## src/rtl/serpent_round_ctrl.sv

```systemverilog
// Serpent round sequencer: time-shares one external S-box layer over 32 rounds, one round per clock.
// Optional abort input enabled by defining SERPENT_CTRL_ABORT_EN.
module serpent_round_ctrl #(
    parameter int unsigned ROUNDS = 32,
    parameter int unsigned KEY_AW = 6
) (
    input  logic              i_clk,
    input  logic              i_rst_n,
`ifdef SERPENT_CTRL_ABORT_EN
    input  logic              i_abort,
`endif
    input  logic              i_valid,
    output logic              o_ready,
    input  logic [127:0]      i_block,
    output logic              o_valid,
    input  logic              i_ready,
    output logic [127:0]      o_data,
    output logic [KEY_AW-1:0] o_rk_addr,
    input  logic [127:0]      i_rk_data,
    output logic [127:0]      o_sbox_data,
    output logic [2:0]        o_sbox_index,
    input  logic [127:0]      i_sbox_data,
    output logic              o_busy
);

    localparam int unsigned RW = $clog2(ROUNDS);

    typedef enum logic [1:0] {
        S_IDLE  = 2'd0,
        S_ROUND = 2'd1,
        S_FINAL = 2'd2,
        S_DONE  = 2'd3
    } state_t;

    state_t          r_state;
    logic [127:0]    r_st;
    logic [RW-1:0]   r_round;
    logic            r_ready;
    logic            r_valid;
    logic            r_busy;
    logic [127:0]    r_data;
    logic            w_abort;
    logic            w_last;

`ifdef SERPENT_CTRL_ABORT_EN
    assign w_abort = i_abort;
`else
    assign w_abort = 1'b0;
`endif

    assign w_last = (r_round == RW'(ROUNDS - 1));

    function automatic logic [31:0] f_rotl(input logic [31:0] x, input int unsigned n);
        return (x << n) | (x >> (32 - n));
    endfunction

    // Serpent linear transform on {X3,X2,X1,X0}
    function automatic logic [127:0] f_lt(input logic [127:0] v);
        logic [31:0] x0, x1, x2, x3;
        x0 = v[31:0];
        x1 = v[63:32];
        x2 = v[95:64];
        x3 = v[127:96];
        x0 = f_rotl(x0, 13);
        x2 = f_rotl(x2, 3);
        x1 = x1 ^ x0 ^ x2;
        x3 = x3 ^ x2 ^ (x0 << 3);
        x1 = f_rotl(x1, 1);
        x3 = f_rotl(x3, 7);
        x0 = x0 ^ x1 ^ x3;
        x2 = x2 ^ x3 ^ (x1 << 7);
        x0 = f_rotl(x0, 5);
        x2 = f_rotl(x2, 22);
        return {x3, x2, x1, x0};
    endfunction

    // Key-store and S-box buses are decoded from state so the key read lands in the same cycle
    assign o_rk_addr    = (r_state == S_ROUND) ? KEY_AW'(r_round) :
                          (r_state == S_FINAL) ? KEY_AW'(ROUNDS)  : '0;
    assign o_sbox_index = (r_state == S_ROUND) ? r_round[2:0] : 3'd0;
    assign o_sbox_data  = (r_state == S_ROUND) ? (r_st ^ i_rk_data) : '0;

    assign o_ready = r_ready;
    assign o_valid = r_valid;
    assign o_busy  = r_busy;
    assign o_data  = r_data;

    always_ff @(posedge i_clk) begin
        if (!i_rst_n) begin
            r_state <= S_IDLE;
            r_st    <= '0;
            r_round <= '0;
            r_ready <= 1'b1;
            r_valid <= 1'b0;
            r_busy  <= 1'b0;
            r_data  <= '0;
        end else if (w_abort && (r_state != S_IDLE)) begin
            // Abort drops the block but leaves st and the last ciphertext untouched
            r_state <= S_IDLE;
            r_ready <= 1'b1;
            r_valid <= 1'b0;
            r_busy  <= 1'b0;
        end else begin
            case (r_state)
                S_IDLE: begin
                    if (i_valid) begin
                        r_st    <= i_block;
                        r_round <= '0;
                        r_ready <= 1'b0;
                        r_busy  <= 1'b1;
                        r_state <= S_ROUND;
                    end
                end
                S_ROUND: begin
                    if (w_last) begin
                        r_st    <= i_sbox_data;
                        r_state <= S_FINAL;
                    end else begin
                        r_st    <= f_lt(i_sbox_data);
                        r_round <= r_round + RW'(1);
                    end
                end
                S_FINAL: begin
                    r_st    <= r_st ^ i_rk_data;
                    r_data  <= r_st ^ i_rk_data;
                    r_valid <= 1'b1;
                    r_busy  <= 1'b0;
                    r_state <= S_DONE;
                end
                S_DONE: begin
                    if (i_ready) begin
                        r_valid <= 1'b0;
                        r_ready <= 1'b1;
                        r_state <= S_IDLE;
                    end
                end
                default: r_state <= S_IDLE;
            endcase
        end
    end

endmodule

```

## config.mk

```make
export PLATFORM = ihp-sg13g2
export DESIGN_NAME = serpent_round_ctrl
export DESIGN_NICKNAME = d
export VERILOG_FILES = /design/src/rtl/serpent_round_ctrl.sv
export SDC_FILE = /design/constraint.sdc
export NUM_CORES = 1
export LEC_CHECK = 0
export BUFFER_PORTS_ARGS = -buffer_cell sg13g2_buf_2
export CAP_MARGIN = 20
export CORE_UTILIZATION = 45
export DETAILED_ROUTE_END_ITERATION = 16
export GPL_TIMING_DRIVEN = 0
export PLACE_DENSITY = 0.78
export SLEW_MARGIN = 20
export SYNTH_ARGS = -nofsm -noshare
export SYNTH_HDL_FRONTEND = slang
export SYNTH_SLANG_ARGS = --single-unit
export TNS_END_PERCENT = 1
```

## constraint.sdc

```tcl
create_clock -name i_clk -period 2 [get_ports i_clk]
set_input_delay 0 -clock i_clk [delete_from_list [all_inputs] [get_ports i_clk]]
set_output_delay 0 -clock i_clk [all_outputs]
set_load 0.02 [all_outputs]
```

==> flow_metrics.env, run 1 <==
export IMPL_outcome="completed"
export IMPL_share_seq_of_total_power_pct=46.9
export IMPL_postRouteAntennaNets=0
export IMPL_cts_htree_levels=3
export IMPL_port_buffer_count=592
export IMPL_fanout_violations=0
export IMPL_gp_congestion=0.629
export IMPL_rrSetupSlack_ns=0.05
export IMPL_rsz0062_at_grt="no"
export IMPL_well_tap_count=0
export IMPL_via_count_of_the_first_global_routing_pass=21800
export IMPL_syn_instance_count=2470
export IMPL_most_numerous_cell_types_in_the_synthesized_netlist="o21ai_1, nor2_1, xnor2_1"
export IMPL_chipHeight_um=317
export IMPL_hold_wc_startpoint="i_block[12]"
export IMPL_drive_above_1_share_pct=24.6
export IMPL_die_area_mm2=0.101
export IMPL_tritoncts_num_buffers=43
export IMPL_antenna_found_initial=0
export IMPL_setup_worst_path_class="reg2reg"
export IMPL_path_clk_slew_ns=0.03
export IMPL_detailedRoute_firstPassIterationCount=5
export IMPL_cp_arrival_ns=2.10
export IMPL_worstPathRequired_ns=2.15
export IMPL_worstSetupEndpointType="flip-flop"
export IMPL_yosys_area_top_type="dfrbpq_1"
export IMPL_fin_crit_sh_pct=97.6
export IMPL_p_int_mw=12.4
export IMPL_crit_reg2reg_launch="r_state[1]"
export IMPL_nFillCells=4386
export IMPL_vdd_ir_drop_worst_mv=7.74
export IMPL_critical_path_peak_fanout=8
export IMPL_cts_tree="done"
export IMPL_period_minus_slack_ns=1.95
export IMPL_ctsRootBufferMaster="buf_16"
export IMPL_die_x_um=317
export IMPL_groute_usage_overall_pct=18.7
export IMPL_detail_route_vias_per_cell=6.43
export IMPL_core_area_mm2=0.0788
export IMPL_ys_dominant_reg_cell="dfrbpq_1"
export IMPL_number_of_top_level_pins=656
export IMPL_netlist_top_cells_area="dfrbpq_1, xnor2_1, o21ai_1"
export IMPL_synth_top_area_share_pct=36.4
export IMPL_cts_max_path_buffers=3
export IMPL_yosysSeqAreaShare_pct=36.4
export IMPL_clkPwrFrac_pct=33.5
export IMPL_synthesis_area_per_instance_um2=14.5
export IMPL_achievable_frequency_ghz=0.512
export IMPL_clock_sink_count=266
export IMPL_rr_endpoint="r_st[48]"
export IMPL_p_sw_mw=3.95
export IMPL_max_cap_viol_count=0
export IMPL_synthToLayoutAreaGrowth_pct=31.0
export IMPL_synth_seq_cells=266
export IMPL_layout_area_seq_mm2=0.0130
export IMPL_reg2regPathDepth=13
export IMPL_timing_final_hold_violations=0
export IMPL_fin_nets=3944
export IMPL_drt_iter0_drc=2417
export IMPL_clock_skew_final_ns=0.0124
export IMPL_initial_core_util_pct=45.4
export IMPL_hpwl_um=130000
export IMPL_detail_route_drc_violations=0
export IMPL_routedWlPerCell_um=42.1
export IMPL_worst_slew_margin_rel_pct=83.2
export IMPL_worstHoldPathType="in2reg"
export IMPL_grt_max_degree=11
export IMPL_worst_slew_pin_slew_ns=0.420
export IMPL_swShare_pct=24.1
export IMPL_yosysMostFrequentCell="o21ai_1"
export IMPL_num_antenna_cells=0
export IMPL_combPwrFrac_pct=19.5
export IMPL_insertion_delay_ns=0.28
export IMPL_grt_pass1_wl_um=199000
export IMPL_hold_path_cell_count=5
export IMPL_placementRows=74
export IMPL_power_total_mw=16.4
export IMPL_setup_violations_final=0
export IMPL_leakagePower_nw=2280
export IMPL_num_vias=22900
export IMPL_multiInputGateArea_mm2=0.0193
export IMPL_ys_warnings_count=1
export IMPL_start_kind="flip-flop"
export IMPL_final_util_pct=59.5
export IMPL_timing_max_transition_violations_final=0
export IMPL_yosys_cell_types_count=34
export IMPL_globalRouteOverflowTotal=0
export IMPL_synth_cell_area_mm2=0.0358
export IMPL_power_density_mw_per_mm2=349
export IMPL_postRouteWirelength_um=150000
export IMPL_hold_end="r_st[12]"
per-layer routing:
metal / part of all wire [%] / GRT usage (%) / wire [um]
Metal5: 1.2 / 0.643 / 1740
Metal4: 11 / 2.99 / 16400
Metal2: 42 / 40.9 / 62700
Metal3: 46 / 31.2 / 69100
critical path, cell delays in order, from the launching register on:
cell and delay (ns):
dfrbpq_1 0.19, buf_8 0.08, buf_8 0.07, buf_4 0.14
nor2b_2 0.14, buf_8 0.09, buf_4 0.14, buf_8 0.10
buf_2 0.18, buf_2 0.14, buf_1 0.18, nand2_1 0.18
a22oi_1 0.12, nor2_1 0.07
flip-flops by register name (all words and copies together) (netlist names):
signal and count:
o_busy 1, o_ready 1, o_valid 1, o_data 128, r_st 128, r_round 5
r_state 2
logic make-up (layout without fill, tap and decap cells):
family | after synthesis | in the layout | share of synthesized area [%]
compound gates | 602 | 602 | 16.1
xor+xnor | 349 | 349 | 14.2
buf+inv | 318 | 1144 | 9.80
flops | 266 | 266 | 36.4
mux | 96 | 96 | 4.87
other cells | 1 | 266 | 0.0203
simple gates | 838 | 838 | 18.6
power groups by stage:
| stage | clock, mW | combinational (mW) | sequential (mW) |
|---|---|---|---|
| floorplan | 0 | 1.82 | 7.68 |
| global placement | 0 | 2.93 | 7.73 |
| detailed placement | 0 | 3.05 | 7.74 |
| CTS | 5.43 | 3.07 | 7.68 |
| global route | 5.64 | 3.36 | 7.70 |
| finish | 5.49 | 3.20 | 7.69 |
cell usage in the layout, fill, tap and decap left out, drive strengths merged:
cell type       n
or2            51
a221oi          1
nand3          71
nand2         190
tiehi         266
nand2b          6
dlygate4sd3     1
nor2b           3
nor4            6
a22oi          96
o21ai         396
a21o           27
buf          1089
nand3b          6
nand4          44
inv            54
nor2          397
a21oi          82
xor2           30
mux2           96
dfrbpq        266
and2           38
xnor2         319
nor3           26
per-stage QoR:
step	hold slack [ns]	area (um2)	setup WS (ns)	setup TNS [ns]	cells
2_1_floorplan	0.148	37700	0.865	0	2735
3_3_place_gp	0.239	43100	0.546	0	3327
3_5_place_dp	0.241	44400	-1.12	-135.53	3509
4_1_cts	0.00781	46800	0.00664	0	3560
5_1_grt	0.0307	46900	0.00441	0	3561
6_report	0.0437	46900	0.0486	0	3561
worst max path at each step:
stage | startpoint | endpoint | slack, ns
floorplan | r_round[2] | r_st[26] | 0.86
global placement | r_state[1] | o_sbox_data[59] | 0.55
detailed placement | r_state[1] | o_data[67] | -1.12
CTS | r_state[1] | o_sbox_data[94] | 0.007
global route | r_state[1] | o_data[38] | 0.004
finish | r_state[1] | r_st[48] | 0.05
layout make-up:
type / count / share of cell area, %
Inverter: 54 / 0.642
Sequential cell: 266 / 27.8
Tie cell: 266 / 4.12
Clock buffer: 50 / 4.84
Buffer: 264 / 6.88
Multi-Input combinational cell: 1885 / 41.1
Timing Repair Buffer: 776 / 14.7
repair_timing:
| action | in CTS | in global routing |
|---|---|---|
| setup buffers | 0 | 0 |
| setup endpoints to repair | 354 | 143 |
| hold endpoints to repair | 2 | 0 |
| resized for setup | 35 | 21 |
| hold buffers | 1 | 0 |
| gates cloned | 0 | 0 |
Note: power is estimated with default switching activity, not from simulation.
==> run 2, diff against run 1 <==
- ABC_AREA: default -> 1
- PLACE_DENSITY: 0.78 -> 0.79
==> flow_metrics.env, run 2 <==
export IMPL_gp_congestion=0.637
export IMPL_timing_critical_path_depth=10
export IMPL_max_cap_viol_count=0
export IMPL_postRouteAntennaNets=0
export IMPL_placed_cells=3584
export IMPL_timing_final_hold_violations=0
export IMPL_crit_reg2reg_launch="r_round[1]"
export IMPL_most_common_library_cell_in_the_layout_ignoring_fill_and_taps="buf_2"
export IMPL_worst_setup_path_startpoint="r_round[1]"
export IMPL_antenna_found_initial=0
export IMPL_cp_top_family="buffers and inverters"
export IMPL_routedLengthmetal2_um=62700
export IMPL_clock_skew_final_ns=0.0105
export IMPL_highest_count_cells_in_the_layout_ignoring_fill_and_taps="buf_2, nand2_1, inv_1, dfrbpq_1, tiehi"
export IMPL_grt_max_degree=9
export IMPL_finish_cell_count_without_fillers=3710
export IMPL_well_tap_count=0
export IMPL_fin_nets=4093
export IMPL_multiInputGateArea_mm2=0.0183
export IMPL_clock_sink_count=266
export IMPL_critical_path_peak_fanout=8
export IMPL_ys_warnings_count=1
export IMPL_drt_iter0_drc=2732
export IMPL_path_clk_slew_ns=0.03
export IMPL_hpwl_um=131000
export IMPL_synth_seq_cells=266
export IMPL_die_area_mm2=0.0993
export IMPL_metal3_wirelength_um=69100
export IMPL_netlist_top_cells_area="dfrbpq_1, nand2_1, xnor2_1"
export IMPL_globalRouteOverflowTotal=0
export IMPL_cts_tree="done"
export IMPL_endpoint="r_st[42]"
export IMPL_postRouteWirelength_um=152000
export IMPL_post_cts_setup_buffers=0
export IMPL_ctsRootBufferMaster="buf_16"
export IMPL_chipHeight_um=315
export IMPL_vdd_ir_drop_worst_mv=26.9
export IMPL_core_area_mm2=0.0772
export IMPL_fin_crit_sh_pct=99.3
export IMPL_setup_violations_final=0
export IMPL_groute_usage_overall_pct=19.3
export IMPL_die_x_um=315
export IMPL_timing_critical_path_slowest_stage_cell="a221oi_1"
export IMPL_cp_arrival_ns=2.13
export IMPL_detailedRoute_firstPassIterationCount=5
export IMPL_yosysMostFrequentCell="nand2_1"
export IMPL_setup_worst_path_class="reg2reg"
export IMPL_insertion_delay_ns=0.28
export IMPL_ys_dominant_reg_cell="dfrbpq_1"
export IMPL_rrSetupSlack_ns=0.01
export IMPL_placementRows=73
export IMPL_crit_path_frequent_cell="buf_16"
export IMPL_worstHoldPathType="in2reg"
export IMPL_cp_num_buf_inv=5
export IMPL_postLayoutSetupSlackWorst_ns=0.0144
export IMPL_detailroute_wirelength_metal4_um=18400
export IMPL_path_cells="nand3_1, nor2_2, a21oi_2, buf_8, buf_16, buf_2, buf_16, buf_1, a221oi_1, a21oi_1"
export IMPL_fanout_violations=0
export IMPL_initial_core_util_pct=45.7
export IMPL_rr_endpoint="r_st[42]"
export IMPL_cts_htree_levels=3
export IMPL_power_density_mw_per_mm2=626
export IMPL_yosys_area_top_type="dfrbpq_1"
export IMPL_leakagePower_nw=2160
export IMPL_tritoncts_num_buffers=43
export IMPL_detail_route_drc_violations=0
export IMPL_dp_slack_ns=-0.550
export IMPL_routedWlPerCell_um=41.0
export IMPL_yosys_cell_types_count=34
export IMPL_nFillCells=4201
export IMPL_start_kind="flip-flop"
export IMPL_syn_instance_count=2571
export IMPL_period_minus_slack_ns=1.99
export IMPL_most_numerous_cell_types_in_the_synthesized_netlist="nand2_1, inv_1, dfrbpq_1"
export IMPL_grt_pass1_wl_um=200000
export IMPL_number_of_top_level_pins=656
export IMPL_port_buffer_count=608
export IMPL_synth_top_area_share_pct=36.9
export IMPL_outcome="completed"
export IMPL_detail_route_vias_per_cell=6.26
export IMPL_layout_area_seq_mm2=0.0130
export IMPL_rsz0062_at_grt="yes"
export IMPL_worstPathRequired_ns=2.15
export IMPL_timing_max_transition_violations_final=0
export IMPL_cts_max_path_buffers=3
export IMPL_crit_path_max_incr_delay_ns=0.30
export IMPL_achievable_frequency_ghz=0.504
export IMPL_via_count_of_the_first_global_routing_pass=21600
export IMPL_num_antenna_cells=0
export IMPL_num_vias=23200
export IMPL_reg2regPathDepth=10
export IMPL_worst_slew_margin_rel_pct=82.4
export IMPL_maxUsedRoutingLayer="Metal5"
export IMPL_synth_cell_area_mm2=0.0353
export IMPL_synthToLayoutAreaGrowth_pct=34.3
export IMPL_worstSetupEndpointType="flip-flop"
export IMPL_synthesis_area_per_instance_um2=13.7
export IMPL_yosysSeqAreaShare_pct=36.9
export IMPL_worst_slew_pin_slew_ns=0.441
export IMPL_drive_above_1_share_pct=27.5
## run 2: cell types whose count changed after synthesis, moves of 108 or more
| cell | delta |
|---|---|
| a21oi_1 | +161 |
| nand2_1 | +209 |
| o21ai_1 | -288 |
| xnor2_1 | -159 |
| nor2_1 | -137 |
| xor2_1 | +108 |
| inv_1 | +216 |
## run 2: cell type report
| type | instances | area share, % |
|---|---|---|
| Multi-Input combinational cell | 1832 | 38.6 |
| Sequential cell | 266 | 27.5 |
| Timing Repair Buffer | 824 | 16.6 |
| Buffer | 196 | 5.21 |
| Clock buffer | 50 | 4.78 |
| Tie cell | 266 | 4.07 |
| Inverter | 276 | 3.24 |
## run 2: where the power goes
group,internal (mW),switching [mW]
Clock,3.64,1.88
Combinational,5.04,8.58
Sequential,9.69,0.857
Total,18.4,11.3
## run 2: cell families after synthesis
| family | Yosys count | synth area share [%] |
|---|---|---|
| buf+inv | 472 | 11.3 |
| xor+xnor | 298 | 12.2 |
| flops | 266 | 36.9 |
| compound gates | 536 | 15.9 |
| simple gates | 998 | 23.6 |
| other cells | 1 | 0.0205 |
## run 2: stage by stage
step	TNS (ns)	instance area, um2	utilization [%]	hold WS (ns)	power [mW]
global route	-0.0761	47400	61.4	0.0175	30.6
finish	0	47400	61.4	0.0377	29.7
detailed placement	-37.71	43800	56.7	0.225	23.4
floorplan	0	37200	-	0.131	18.0
CTS	-0.122	47400	61.3	0.0000283	29.0
global placement	0	42800	55.4	0.217	22.6
## run 2: timing repair
action / CTS / global route
hold buffers: 76 / 0
pin swaps: 1 / 1
endpoints found under the hold margin: 72 / 0
setup endpoints to repair: 232 / 82
gates resized for setup: 37 / 21
## run 2: worst min path at each step
stage / from / end / slack [ns] / cells past startpoint
floorplan: i_valid / o_busy / 0.13 / 2
global route: i_block[91] / r_st[91] / 0.02 / 4
CTS: i_rk_data[47] / o_data[47] / 0.00003 / 6
detailed placement: i_ready / o_ready / 0.23 / 3
global placement: i_block[41] / r_st[41] / 0.22 / 3
finish: i_sbox_data[123] / r_st[123] / 0.04 / 3
## run 2: layer usage
metal   up-vias  GRT usage (%)
Metal1    10400              -
Metal2    10900           42.8
Metal3     1803           31.9
Metal4      146           3.31
Metal5        -          0.515
## run 2: worst min-delay path, delay by kind of cell
| family | cells | cell delay [ns] |
|---|---|---|
| AO/OA/AOI/OAI | 2 | 0.15 |
| buffers and inverters | 1 | 0.10 |
